## src/rtl/btn_debounce_2ch.sv

```systemverilog
// btn_debounce_2ch: two-channel push-button conditioner.
// Each raw button is synchronised with two flops, then debounced by a
// stability counter. The clean levels drive the A/B inputs of the gate stage,
// and registered 1-cycle rise pulses are produced from them.
// Optional macro FALL_PULSE_EN: when defined, a_fall/b_fall carry 1-cycle
// fall pulses; when undefined they are tied to 0 and the fall logic is absent.
module btn_debounce_2ch #(
  parameter int CNT_MAX = 100000
) (
  input  logic clk,
  input  logic reset_p,
  input  logic btn_a,
  input  logic btn_b,
  output logic a_lvl,
  output logic b_lvl,
  output logic a_rise,
  output logic b_rise,
  output logic a_fall,
  output logic b_fall
);

  // Counter only has to reach CNT_MAX-1, so $clog2(CNT_MAX) bits suffice.
  localparam int              CW       = $clog2(CNT_MAX);
  localparam logic [CW-1:0]   CNT_LAST = CW'(CNT_MAX - 1);

  // Bit 0 is channel A, bit 1 is channel B throughout.
  logic [1:0]    btn_raw;
  logic [1:0]    s1;
  logic [1:0]    s2;
  logic [1:0]    lvl;
  logic [1:0]    lvl_d;
  logic [CW-1:0] cnt [2];

  assign btn_raw = {btn_b, btn_a};

  // Two-flop synchroniser bringing the asynchronous buttons into the clk domain.
  always_ff @(posedge clk) begin
    if (reset_p) begin
      s1 <= '0;
      s2 <= '0;
    end else begin
      s1 <= btn_raw;
      s2 <= s1;
    end
  end

  // Stability counter per channel: a differing level must persist for
  // CNT_MAX consecutive edges; any return to the current level restarts it.
  always_ff @(posedge clk) begin
    if (reset_p) begin
      lvl    <= '0;
      cnt[0] <= '0;
      cnt[1] <= '0;
    end else begin
      for (int i = 0; i < 2; i++) begin
        if (s2[i] == lvl[i]) begin
          cnt[i] <= '0;
        end else if (cnt[i] == CNT_LAST) begin
          lvl[i] <= s2[i];
          cnt[i] <= '0;
        end else begin
          cnt[i] <= cnt[i] + CW'(1);
        end
      end
    end
  end

  // Delayed copy of the levels; pulses compare it with the current level,
  // so each pulse is high only in the first cycle of the new level.
  always_ff @(posedge clk) begin
    if (reset_p) begin
      lvl_d <= '0;
    end else begin
      lvl_d <= lvl;
    end
  end

  assign a_lvl  = lvl[0];
  assign b_lvl  = lvl[1];
  assign a_rise = lvl[0] & ~lvl_d[0];
  assign b_rise = lvl[1] & ~lvl_d[1];

`ifdef FALL_PULSE_EN
  assign a_fall = ~lvl[0] & lvl_d[0];
  assign b_fall = ~lvl[1] & lvl_d[1];
`else
  assign a_fall = 1'b0;
  assign b_fall = 1'b0;
`endif

endmodule

```

## config.mk

```make
export PLATFORM = asap7
export DESIGN_NAME = btn_debounce_2ch
export DESIGN_NICKNAME = d
export VERILOG_FILES = /design/src/rtl/btn_debounce_2ch.sv
export SDC_FILE = /design/constraint.sdc
export NUM_CORES = 1
export LEC_CHECK = 0
export ABC_AREA = 1
export BUFFER_PORTS_ARGS = -buffer_cell BUFx2_ASAP7_75t_R
export CAP_MARGIN = 20
export CORE_MARGIN = 2
export CORE_UTILIZATION = 60
export CORNER = BC
export DETAILED_ROUTE_END_ITERATION = 8
export PLACE_DENSITY = 0.81
export SYNTH_ARGS = -nofsm -noshare
export SYNTH_HDL_FRONTEND = slang
export SYNTH_SLANG_ARGS = --single-unit
```

## constraint.sdc

```tcl
# times in ps, capacitances in fF
create_clock -name clk -period 533 [get_ports clk]
set_input_delay 106.6 -clock clk [delete_from_list [all_inputs] [get_ports clk]]
set_output_delay 106.6 -clock clk [all_outputs]
set_load 1 [all_outputs]
```

Word-level counts from Yosys, hierarchy flattened
Memory sizes are Yosys's and may differ from the RTL's.
Index checks and enable logic that the tools add are counted.
- register bits after elaboration: 8
- bits in writable memories: 34
- input port bits: 4
- output and inout bits: 6
- word-level logic and storage cells: 56
- memories kept: 1
- memory list (name ; depth ; bits a word ; read ports ; clocked after Yosys merged registers in ; write ports ; line ; RTL):
    cnt ; 2 ; 17 ; 2 ; 0 ; 2 ; 32 ; logic [CW-1:0] cnt [2];
- $add $sub $neg: 2
- eq/ne operators: 4
- multiplexer cells: 30
- bitwise operators: 12
- reduce and logical (&&, ||, !) cells: 2
- operators by type and width (kind ; count):
    2-to-1 mux 17 bit ; 6
    adder 17 x 1 -> 17 bit (second input constant) ; 2
    equality test 17 bit (second input constant) ; 2
    2-to-1 mux 1 bit ; 24
    OR 1 bit ; 6
    inverter 1 bit ; 4
    AND reduction 2 bit ; 2
    bitwise AND 1 bit ; 2
    equality test 1 bit ; 2

Logic depth before layout (Yosys ltp)
Gate-level depths: netlist (run 1).
An unclocked memory read counts as a cell.
- depth in word-level cells: 8
- gate-level depth with buffers: 8
- gate-level depth less buffers: 8

Least setup slack after synthesis (run 1)
Ideal clock, no wire load.
- path kind: in2reg
- start: in reset_p
- end: mem cnt[0][13] (netlist bit)
- setup time: 14.8 ps
- arrival: 221.5 ps
- data required time: 518.2 ps
- setup slack: 296.7 ps
- stages: 6
- path buffers: 2
- cell sequence: BUFx6f > INVx1 > AND3x1 > OAI21x1 > BUFx6f > AOI21x1
- RTL lines (what ; line ; RTL):
    start: declaration ; 11 ; input logic reset_p,
    end: declaration ; 32 ;

Worst setup path after layout (run 1)
- start: reg lvl[1]
- end: out b_rise
- longest elaborated chain between the ends: 1
- ends and longest elaborated chain (what ; line ; RTL):
    start: declaration ; 30 ; logic [1:0] lvl;
    start signal: indexed assignment ; 59 ; lvl[i] <= s2[i];
    bitwise AND 1 bit ; 81 ; assign b_rise = lvl[1] & ~lvl_d[1];
    end: declaration ; 17 ; output logic b_rise,
No other way between the ends.

==> Flow_metrics.wiki, run 1 <==
{| class="wikitable"
! Metric !! Value
|-
| Area added between synthesis and finish || 7.78%
|-
| Sw Pwr || 0.0440 mW
|-
| List of cells traversed by the critical path || INVx1, AND2x2, BUFx2
|-
| Synthesized-area fraction occupied by adder cells || 0%
|-
| Clock input transition at the sequential cells of the worst setup and hold paths || 29 ps
|-
| Rows || 26
|-
| Most common cell in the netlist || NOR2x1_ASAP7_75t_R
|-
| Xor and xnor fraction of the mapped netlist area || 5.87%
|-
| Library cell with the largest summed area after synthesis || DFFHQNx1_ASAP7_75t_R
|-
| CTS tree || done
|-
| Path class of the lowest-slack min-delay path || reg2reg
|-
| Worst IR drop on VDD || 0.00209 V
|-
| Stages on worst setup path || 3
|-
| Number of antenna repair diodes || 0
|-
| CORE AREA || 51.2 µm²
|-
| Wire length per cell after detailed routing || 1.25 µm
|-
| Ratio of routed vias to standard cells || 5.57
|-
| Leakage || 20.0 nW
|-
| Final Cycle Share || 46.5%
|-
| Element type at the critical path start || register
|-
| Status || finished, final reports clean
|-
| Number of instances in the synthesized netlist || 254
|-
| Post-Syn Area || 32.8 µm²
|-
| Vias in the first global route || 1724
|-
| Die Span X || 11.4 µm
|-
| Number of library cell types mapped by synthesis || 24
|-
| Final number of hold-violating endpoints || 0
|-
| Post-synthesis compound-gate area fraction || 8.36%
|-
| Count of max-cap constraint violations || 0
|-
| Worst R2R Start || cnt[0][0]
|-
| Share of total power in combinational logic || 1.8%
|-
| R2R depth || 5
|-
| Capture point of the critical path || b_rise
|-
| Crit-path max FO || 5
|-
| Synth area leaders || DFFHQNx1_ASAP7_75t_R 37%, NOR2x1_ASAP7_75t_R 13%, NAND2x1_ASAP7_75t_R 10%, NAND3x1_ASAP7_75t_R 3.9%, NOR3x1_ASAP7_75t_R 3.9%
|-
| Cell Int Power || 0.175 mW
|-
| Multi-input combinational cell area || 18.5 µm²
|-
| Critical R2R Capture || cnt[0][7]
|-
| Critical path required time || 426 ps
|-
| Mapped Avg Cell Area || 0.129 µm²
|-
| Initial Utilization || 64.0%
|-
| Share of power burned in the clock network || 43.7%
|-
| Clk sinks || 42
|-
| Clock buffer count from CTS || 5
|-
| Setup TNS Final || 0 ps
|-
| Primary flip-flop cell chosen by synthesis mapping || DFFHQNx1_ASAP7_75t_R
|-
| Category of the worst setup path capture point || output port
|-
| Area fraction of the dominant cell type after synthesis || 37.4%
|-
| Ys Warns || 1
|-
| Slew of the pin with the lowest slew margin || 154 ps
|-
| Detailed placer's ending HPWL || 307 µm
|-
| Number of placed I/O pins || 10
|-
| Slowest library cell on the worst path || DFFHQNx1_ASAP7_75t_R
|-
| Setup Fix Bufs, Post-CTS || 0
|-
| Die Outline Area || 130 µm²
|-
| Detailed-routing wirelength on M2 || 162 µm
|-
| Class of the most critical setup path || reg2out
|-
| Number of buffer and inverter stages on the critical path || 2
|-
| Wire length of the first global-routing pass || 706 µm
|-
| Worst slew slack as a fraction of its limit || 51.9%
|-
| Setup clock skew after layout || 4.07 ps
|-
| Arr. time, crit path || 142 ps
|-
| FFs w/ async S/R, synth || 0%
|-
| ANT nets after route || 0
|-
| Final Setup Violations || 0
|-
| Cell area power density || 6190 mW/mm²
|-
| Register cell area after layout || 12.2 µm²
|-
| Kind of cell adding the most delay to the critical path || flip-flops
|-
| Critical path startpoint || lvl[1]
|-
| Share of cells above drive strength 1 || 20.9%
|-
| Setup slack, reg-to-reg || 327 ps
|-
| Drt initial violations || 20
|-
| Fillers || 297
|-
| Cell types with the highest counts after synthesis || 50 x NOR2x1_ASAP7_75t_R, 42 x DFFHQNx1_ASAP7_75t_R, 38 x NAND2x1_ASAP7_75t_R, 28 x INVx1_ASAP7_75t_R, 14 x AND2x2_ASAP7_75t_R
|-
| Total length of routed M4 wires || 16 µm
|-
| Final weighted congestion in routability-driven placement || 0.542
|-
| Main combinational cell family by area after synthesis || simple AND/OR/NAND/NOR gates
|-
| Total routing usage reported by global routing || 4.20%
|-
| DRC Markers || 0
|-
| Max Transition Viols Final || 0
|-
| Maximum number of pins on one net before global-route repair || 17
|-
| Sequential area share after synthesis || 37.4%
|-
| CTS max path bufs || 2
|-
| Grt ovf || 0
|-
| Final wirelength || 394 µm
|-
| Post-synthesis simple-gate area fraction || 42.1%
|-
| Clock root cell || BUFx2_ASAP7_75t_R
|-
| Sum of M3 wire segment lengths after detailed routing || 205 µm
|-
| Maximum operating frequency || 4.03 GHz
|-
| Chip height || 11.4 µm
|-
| Number of storage elements in the synthesis netlist || 42
|-
| Final period demand of the worst path || 248 ps
|-
| Vias after detailed routing || 1754
|-
| Number of buffers added to fix hold violations after cts || 0
|-
| Clock latency of the later-clocked register in the worst-skew pair || 40 ps
|-
| Final-layout worst hold slack || 31.9 ps
|-
| Power Total || 0.219 mW
|-
| First-pass DRT Iterations || 2
|-
| Net count reported at finish || 266
|-
| Portion of total power attributed to sequential cells || 54.4%
|-
| RSZ-0062 raised after global routing || no
|-
| CTS H-Tree Depth || 2
|-
| Max incr delay on CP || 58 ps
|-
| Switching power share of the total || 20.1%
|-
| Resized Gates After CTS || 0
|-
| Number of buffer cells added on primary ports || 7
|}
[layout by cell type (no fill, tap or decap), types with 2 or more instances in the layout]
cell type	instances
AND3x1_ASAP7_75t_R	10
OA21x2_ASAP7_75t_R	2
AOI21x1_ASAP7_75t_R	9
XNOR2x2_ASAP7_75t_R	4
INVx1_ASAP7_75t_R	28
XOR2x2_ASAP7_75t_R	8
DFFHQNx1_ASAP7_75t_R	42
NAND3x1_ASAP7_75t_R	8
NOR2x1_ASAP7_75t_R	50
OAI21x1_ASAP7_75t_R	11
NOR3x1_ASAP7_75t_R	8
BUFx2_ASAP7_75t_R	12
NAND2x2_ASAP7_75t_R	4
INVx2_ASAP7_75t_R	2
AND2x2_ASAP7_75t_R	14
NOR2x2_ASAP7_75t_R	4
NAND2x1_ASAP7_75t_R	38
TIELOx1_ASAP7_75t_R	2
[cell families (layout without fill, tap and decap cells)]
group                     Yosys count  count (layout)
buffers and inverters              37              45
DFF                                42              42
and+or+nand+nor                   138             138
xor gates and xnor gates           12              12
other                               1               2
AOI/OAI and AO/OA                  24              24
[metal layers]
layer / global-route usage [%] / up-vias / part of all wire (%)
M1: - / 790 / -
M2: 8.69 / 924 / 41
M3: 8.96 / 29 / 52
M4: 1.55 / 11 / 4.1
M5: 1.04 / 0 / 2.3
M6: 0 / 0 / 0
M7: 0 / - / 0
[worst register-to-register path: cells and delay by family, from the launching register on]
| kind | cells | stage delay [ps] |
|---|---|---|
| AND/OR/NAND/NOR | 4 | 85 |
| flip-flops | 1 | 49 |
| AO/OA/AOI/OAI | 1 | 68 |
[final cells by class]
cell class                      count  area share, %
Clock buffer                        8           3.26
Inverter                           30           3.80
Multi-Input combinational cell    174           52.3
Sequential cell                    42           34.7
Tap cell                           52           4.29
Tie cell                            2          0.248
Timing Repair Buffer                7           1.44
[stage by stage]
stage          cell area (µm²)  utilization (%)  std cells  setup slack [ps]
2_1_floorplan             32.8                -        255               297
3_3_place_gp              34.2             66.8        307               270
3_5_place_dp              34.2             66.8        307               265
4_1_cts                   35.3             69.0        315               283
5_1_grt                   35.3             69.0        315               278
6_report                  35.3             69.0        315               285
[worst min-delay path by stage]
stage	cells after the start	slack [ps]	start	endpoint
floorplan	1	33	s1[0]	s2[0]
global placement	1	33	s1[0]	s2[0]
detailed placement	1	33	s1[1]	s2[1]
CTS	1	32	s1[1]	s2[1]
global route	1	34	s1[1]	s2[1]
finish	1	32	s1[1]	s2[1]
[flip-flops by register name, summed over array words and instances, names as in the netlist]
signal and cells:
cnt 34, lvl 2, lvl_d 2, s1 2, s2 2
[power by group through the flow]
stage	Clock [mW]	Combinational, mW	Sequential [mW]
5_1_grt	0.0996	0.00424	0.119
6_report	0.0957	0.00400	0.119
3_3_place_gp	0	0.00398	0.124
2_1_floorplan	0	0.00423	0.124
4_1_cts	0.0965	0.00403	0.119
3_5_place_dp	0	0.00402	0.124
Note: power is estimated with default switching activity, not from simulation.
==> run 2: changes to the inputs <==
--- a/config.mk
+++ b/config.mk
@@ -9,10 +9,10 @@
 export BUFFER_PORTS_ARGS = -buffer_cell BUFx2_ASAP7_75t_R
 export CAP_MARGIN = 20
 export CORE_MARGIN = 2
-export CORE_UTILIZATION = 60
+export CORE_UTILIZATION = 55
 export CORNER = BC
 export DETAILED_ROUTE_END_ITERATION = 8
-export PLACE_DENSITY = 0.81
+export PLACE_DENSITY = 0.78
 export SYNTH_ARGS = -nofsm -noshare
 export SYNTH_HDL_FRONTEND = slang
 export SYNTH_SLANG_ARGS = --single-unit
==> constraint.sdc (replaced) <==
# times in ps, capacitances in fF
create_clock -name clk -period 220 [get_ports clk]
set_input_delay 44 -clock clk [delete_from_list [all_inputs] [get_ports clk]]
set_output_delay 44 -clock clk [all_outputs]
set_load 1 [all_outputs]
==> run 2 against run 1 <==
  * Routed wire length grew 2.0%
  * Register-to-register slack lost 300 ps
  * Sequential share of layout area grew 0.057 points
  * Final area shrank 0.17%
  * Die area grew 5.9%
  * Sequential cell count is the same
  * Sequential power grew 140%
  * Combinational power grew to 2.6 times the previous value
  * Critical path depth grew 3
==> Flow_metrics.wiki, run 2 (synthesis results as in run 1) <==
{| class="wikitable"
! Metric !! Value
|-
| Status || finished, final reports clean
|-
| Cell area power density || 12600 mW/mm² (+100%)
|-
| Final design area excluding fillers || 35.3 µm² (-0.17%)
|-
| Slew of the pin with the lowest slew margin || 51.3 ps (-102 ps)
|-
| Die Span X || 11.7 µm (+2.9%)
|-
| Maximum operating frequency || 5.31 GHz
|-
| Detailed placer's ending HPWL || 320 µm (+4.2%)
|-
| Vias after detailed routing || 1808 (+3.1%)
|-
| Ratio of routed vias to standard cells || 5.63 (+1.2%)
|-
| Final Setup Violations || 0 (unchanged)
|-
| Largest Register || cnt
|-
| Final period demand of the worst path || 188 ps
|-
| Critical path required time || 249 ps (-177 ps)
|-
| Flip-flop count of the largest register after layout || 34 (unchanged)
|-
| Final weighted congestion in routability-driven placement || 0.531 (-2.0%)
|-
| Worst R2R Start || cnt[1][0]
|-
| RSZ-0062 raised after global routing || no
|-
| Clock latency of the later-clocked register in the worst-skew pair || 41 ps (about the same)
|-
| Grt ovf || 0 (unchanged)
|-
| Net count reported at finish || 270 (+1.5%)
|-
| Setup slack, reg-to-reg || 32 ps (-296 ps)
|-
| Clock root cell || BUFx2_ASAP7_75t_R
|-
| Final wirelength || 402 µm (+2.0%)
|-
| Final-layout worst hold slack || 12.3 ps (-19.6 ps)
|-
| Most frequent cells in the layout || 50 x NOR2x1_ASAP7_75t_R, 42 x DFFHQNx1_ASAP7_75t_R, 38 x NAND2x1_ASAP7_75t_R
|-
| Wire length of the first global-routing pass || 725 µm (+2.7%)
|-
| R2R depth || 6 (+1)
|-
| Arr. time, crit path || 218 ps (+76 ps)
|-
| Final number of hold-violating endpoints || 0 (unchanged)
|-
| Path class of the lowest-slack min-delay path || in2reg
|-
| Power Total || 0.443 mW (+100%)
|-
| Class of the most critical setup path || reg2reg
|-
| Leakage || 20.1 nW (+0.48%)
|-
| Element type at the critical path start || register
|-
| Clk sinks || 42 (unchanged)
|-
| CORE AREA || 55.5 µm² (+8.5%)
|-
| Crit-path max FO || 9 (+4)
|-
| Clock buffer count from CTS || 5 (unchanged)
|-
| Worst slack after detailed placement || 33.3 ps (-232 ps)
|-
| Total routing usage reported by global routing || 3.92% (-0.28 points)
|-
| Max Transition Viols Final || 0 (unchanged)
|-
| Maximum number of pins on one net before global-route repair || 17 (unchanged)
|-
| Leading cell type in the layout, fill and taps excluded || NOR2x1_ASAP7_75t_R
|-
| Resized Gates After CTS || 0 (unchanged)
|-
| Fin worst setup slack || 31.6 ps (-253 ps)
|-
| Setup TNS Final || 0 ps (unchanged)
|-
| Final Cycle Share || 85.6%
|-
| Number of buffers added to fix hold violations after cts || 0 (unchanged)
|-
| Register cell area after layout || 12.2 µm² (unchanged)
|-
| CTS max path bufs || 2 (unchanged)
|-
| Number of placed I/O pins || 10 (unchanged)
|-
| Cell depth of the worst min-delay path || 2 (+1)
|-
| Critical R2R Capture || cnt[1][14]
|-
| Multi-input combinational cell area || 18.5 µm² (unchanged)
|-
| Worst slew slack as a fraction of its limit || 84.0% (+32 points)
|-
| Drt initial violations || 44 (+120%)
|-
| Area added between synthesis and finish || 7.61%
|-
| DRC Markers || 0 (unchanged)
|-
| Category of the worst setup path capture point || register
|-
| Initial Utilization || 59.0% (-5.0 points)
|-
| Rows || 27 (+3.8%)
|-
| Dpl cells || 313 (+2.0%)
|-
| Setup clock skew after layout || 4.01 ps (-0.0622 ps)
|-
| Post-route insts no fill || 321 (+1.9%)
|-
| Vias in the first global route || 1805 (+4.7%)
|-
| Startpoint of the lowest-slack hold path || btn_b
|-
| Worst min-delay path endpoint || s1[1]
|-
| Clock input transition at the sequential cells of the worst setup and hold paths || 29 ps (about the same)
|-
| Placed Area || 34.6 µm² (+1.4%)
|-
| Setup Fix Bufs, Post-CTS || 0 (unchanged)
|-
| Number of antenna repair diodes || 0 (unchanged)
|-
| Worst IR drop on VDD || 0.00287 V (+38%)
|-
| Share of cells above drive strength 1 || 22.1% (+1.2 points)
|-
| CTS H-Tree Depth || 2 (unchanged)
|-
| Fin util || 63.5% (-5.5 points)
|-
| Wire length per cell after detailed routing || 1.25 µm (+0.12%)
|-
| Count of max-cap constraint violations || 0 (unchanged)
|-
| ANT nets after route || 0 (unchanged)
|-
| Die Outline Area || 137 µm² (+5.9%)
|-
| CTS tree || done
|-
| Chip height || 11.7 µm (+2.9%)
|-
| Fillers || 301 (+1.3%)
|-
| Critical path startpoint || cnt[1][0]
|-
| Number of buffer cells added on primary ports || 7 (unchanged)
|-
| First-pass DRT Iterations || 4 (+2)
|}
[run 2: cell types whose count changed in the layout (fill, tap and decap cells not counted)]
cell and delta:
BUFx3_ASAP7_75t_R +3, INVx3_ASAP7_75t_R +2, BUFx12_ASAP7_75t_R -1, BUFx24_ASAP7_75t_R -1, BUFx6f_ASAP7_75t_R +1
[run 2: final cells by class]
type / instances / share of cell area (%)
tie: 2 / 0.248
clock inverter: 2 / 0.413
inverter: 30 / 3.80
timing repair buffer: 11 / 2.60
sequential: 42 / 34.7
clock buffer: 6 / 1.36
multi-input combinational: 174 / 52.4
tap: 54 / 4.46
[run 2: worst max-delay path by stage]
| stage | end | slack, ps | cells after the start |
|---|---|---|---|
| 6_report | cnt[1][14] | 32 | 6 |
| 5_1_grt | cnt[1][14] | 25 | 6 |
| 4_1_cts | b_rise | 33 | 3 |
| 3_5_place_dp | cnt[1][11] | 33 | 6 |
| 3_3_place_gp | cnt[1][14] | 35 | 7 |
| 2_1_floorplan | cnt[0][13] | 42 | 7 |
[run 2: worst max-delay path, stage by stage, from the launching register on]
cell and delay [ps]:
DFFHQNx1_ASAP7_75t_R 48, NOR2x1_ASAP7_75t_R 20, NAND2x2_ASAP7_75t_R 24, NOR3x1_ASAP7_75t_R 16, AOI21x1_ASAP7_75t_R 28, INVx2_ASAP7_75t_R 24, AOI21x1_ASAP7_75t_R 14
[run 2: metal layers]
layer | share of wire (%) | wire (µm) | up-vias | GRT usage, %
M1 | - | - | 798 | -
M2 | 40 | 159 | 955 | 7.88
M7 | 0 | 0 | - | 0
M5 | 3.0 | 12 | 0 | 1.29
M3 | 53 | 214 | 39 | 8.39
M4 | 4.0 | 16 | 16 | 1.37
M6 | 0 | 0 | 0 | 0
[run 2: power breakdown]
part | internal (mW) | switching, mW
sequential | 0.287 | 0.00128
combinational | 0.00381 | 0.00668
clock | 0.0469 | 0.0972
total | 0.338 | 0.105
==> run 3: changes to the inputs <==
==> constraint.sdc (replaced) <==
# times in ps, capacitances in fF
create_clock -name clk -period 220 [get_ports clk]
set_input_delay 22 -clock clk [delete_from_list [all_inputs] [get_ports clk]]
set_output_delay 22 -clock clk [all_outputs]
set_load 1 [all_outputs]
==> run 3 against run 2 <==
  * Fmax fell by 0.14%
  * Clock skew shrank 0.081 ps
  * Total power rose by 11%
  * Register-to-register slack hardly changed
  * Sequential power about the same
  * Worst hold slack got worse by 9.3 ps
==> Flow_metrics.wiki, run 3 (synthesis results as in run 1) <==
{| class="wikitable"
! Metric !! Value
|-
| CORE AREA || 55.5 µm² (unchanged)
|-
| CTS max path bufs || 2 (unchanged)
|-
| DR top layer || M5
|-
| Most frequent cells in the layout || 50 x NOR2x1_ASAP7_75t_R, 42 x DFFHQNx1_ASAP7_75t_R, 38 x NAND2x1_ASAP7_75t_R
|-
| Power Total || 0.493 mW (+11%)
|-
| Die Outline Area || 137 µm² (unchanged)
|-
| Element type at the critical path start || register
|-
| Flip-flop count of the largest register after layout || 34 (unchanged)
|-
| DRC Markers || 0 (unchanged)
|-
| Setup TNS Final || 0 ps (unchanged)
|-
| Detailed placer's ending HPWL || 321 µm (+0.44%)
|-
| Final wirelength || 417 µm (+3.7%)
|-
| Maximum number of pins on one net before global-route repair || 17 (unchanged)
|-
| Total routing usage reported by global routing || 4.01% (+0.081 points)
|-
| Category of the worst setup path capture point || register
|-
| Class of the most critical setup path || reg2reg
|-
| Clock root cell || BUFx2_ASAP7_75t_R
|-
| Worst slew slack as a fraction of its limit || 81.9% (-2.1 points)
|-
| Placed Area || 34.6 µm² (-0.17%)
|-
| Slew of the pin with the lowest slew margin || 58.0 ps (+6.67 ps)
|-
| Die Span X || 11.7 µm (unchanged)
|-
| Resized Gates After CTS || 0 (unchanged)
|-
| Wire length of the first global-routing pass || 739 µm (+1.9%)
|-
| Final-layout worst hold slack || 2.95 ps (-9.31 ps)
|-
| Number of buffer cells added on primary ports || 7 (unchanged)
|-
| Critical path required time || 249 ps (about the same)
|-
| Ratio of routed vias to standard cells || 5.62 (-0.30%)
|-
| Worst IR drop on VDD || 0.00390 V (+36%)
|-
| Number of antenna repair diodes || 0 (unchanged)
|-
| Final Setup Violations || 0 (unchanged)
|-
| Detailed-routing wirelength on M2 || 166 µm (+4.4%)
|-
| Drt initial violations || 31 (-30%)
|-
| Clock buffer count from CTS || 5 (unchanged)
|-
| Dpl cells || 313 (unchanged)
|-
| Final design area excluding fillers || 35.8 µm² (+1.4%)
|-
| Clk sinks || 42 (unchanged)
|-
| CTS tree || done
|-
| Fin worst setup slack || 31.4 ps (-0.267 ps)
|-
| RSZ-0062 raised after global routing || no
|-
| Count of max-cap constraint violations || 0 (unchanged)
|-
| Setup clock skew after layout || 3.93 ps (-0.0811 ps)
|-
| R2R depth || 6 (unchanged)
|-
| Clock latency of the later-clocked register in the worst-skew pair || 40 ps (about the same)
|-
| Net count reported at finish || 274 (+1.5%)
|-
| Number of placed I/O pins || 10 (unchanged)
|-
| First-pass DRT Iterations || 2 (-2)
|-
| Maximum operating frequency || 5.30 GHz (-0.14%)
|-
| Crit-path max FO || 9 (unchanged)
|-
| Clock input transition at the sequential cells of the worst setup and hold paths || 29 ps (about the same)
|-
| Final weighted congestion in routability-driven placement || 0.528 (-0.55%)
|-
| Grt ovf || 0 (unchanged)
|-
| Leading cell type in the layout, fill and taps excluded || NOR2x1_ASAP7_75t_R
|-
| Max Transition Viols Final || 0 (unchanged)
|-
| Initial Utilization || 59.0% (unchanged)
|-
| Vias in the first global route || 1842 (+2.0%)
|-
| Post-route insts no fill || 325 (+1.2%)
|-
| Worst slack after detailed placement || 31.8 ps (-1.56 ps)
|-
| ANT nets after route || 0 (unchanged)
|-
| Vias after detailed routing || 1825 (+0.94%)
|-
| Total length of routed M4 wires || 14 µm (-13%)
|-
| Final Cycle Share || 85.7% (+0.12 points)
|-
| Largest Register || cnt
|-
| Fin util || 64.5% (+0.92 points)
|-
| Sum of M3 wire segment lengths after detailed routing || 224 µm (+4.7%)
|-
| Cell depth of the worst min-delay path || 3 (+1)
|-
| Leakage || 20.5 nW (+1.8%)
|-
| Status || finished, final reports clean
|-
| Chip height || 11.7 µm (unchanged)
|-
| Share of cells above drive strength 1 || 23.2% (+1.1 points)
|-
| Setup slack, reg-to-reg || 31 ps (about the same)
|-
| Cell area power density || 13800 mW/mm² (+9.7%)
|-
| CTS H-Tree Depth || 2 (unchanged)
|-
| Fillers || 290 (-3.7%)
|-
| Area added between synthesis and finish || 9.16%
|-
| Path class of the lowest-slack min-delay path || in2reg
|-
| Wire length per cell after detailed routing || 1.28 µm (+2.5%)
|-
| Final number of hold-violating endpoints || 0 (unchanged)
|-
| Arr. time, crit path || 218 ps (about the same)
|-
| Rows || 27 (unchanged)
|-
| Final period demand of the worst path || 189 ps (+0.267 ps)
|}
[run 3: critical path: stages, from the launching register on]
cell and delay [ps]:
DFFHQNx1_ASAP7_75t_R 48, NOR2x1_ASAP7_75t_R 20, NAND2x2_ASAP7_75t_R 24, NOR3x1_ASAP7_75t_R 16, AOI21x1_ASAP7_75t_R 29, INVx2_ASAP7_75t_R 23, AOI21x1_ASAP7_75t_R 14
[run 3: layout make-up]
type | count | area [µm²] | area share (%)
sequential | 42 | 12.2 | 34.2
timing repair buffer | 15 | 1.15 | 3.22
clock buffer | 7 | 0.831 | 2.32
inverter | 30 | 1.34 | 3.75
clock inverter | 1 | 0.0729 | 0.204
tie | 2 | 0.0875 | 0.244
multi-input combinational | 174 | 18.5 | 51.6
tap | 54 | 1.57 | 4.40
[run 3: timing repair]
action | CTS | global route
setup buffers | 0 | 0
endpoints found under the hold margin | 6 | 1
hold buffers | 3 | 1
[run 3: layer usage]
metal	track usage (%)	vias to the layer above
M5	1.20	0
M6	0	0
M4	1.55	17
M1	-	806
M3	8.94	45
M2	7.57	957
M7	0	-
[run 3: power breakdown]
group	total (mW)	switching, mW	internal, mW	leakage [nW]
registers	0.289	0.00131	0.287	6.91
logic	0.0118	0.00698	0.00479	12.8
clock network	0.193	0.0978	0.0951	0.723
[run 3: final timing paths]
check                               start    endpoint
worst max register to register  cnt[1][0]  cnt[1][14]
worst min-delay path                btn_b       s1[1]
worst min register to register      s1[1]       s2[1]
worst max-delay path            cnt[1][0]  cnt[1][14]
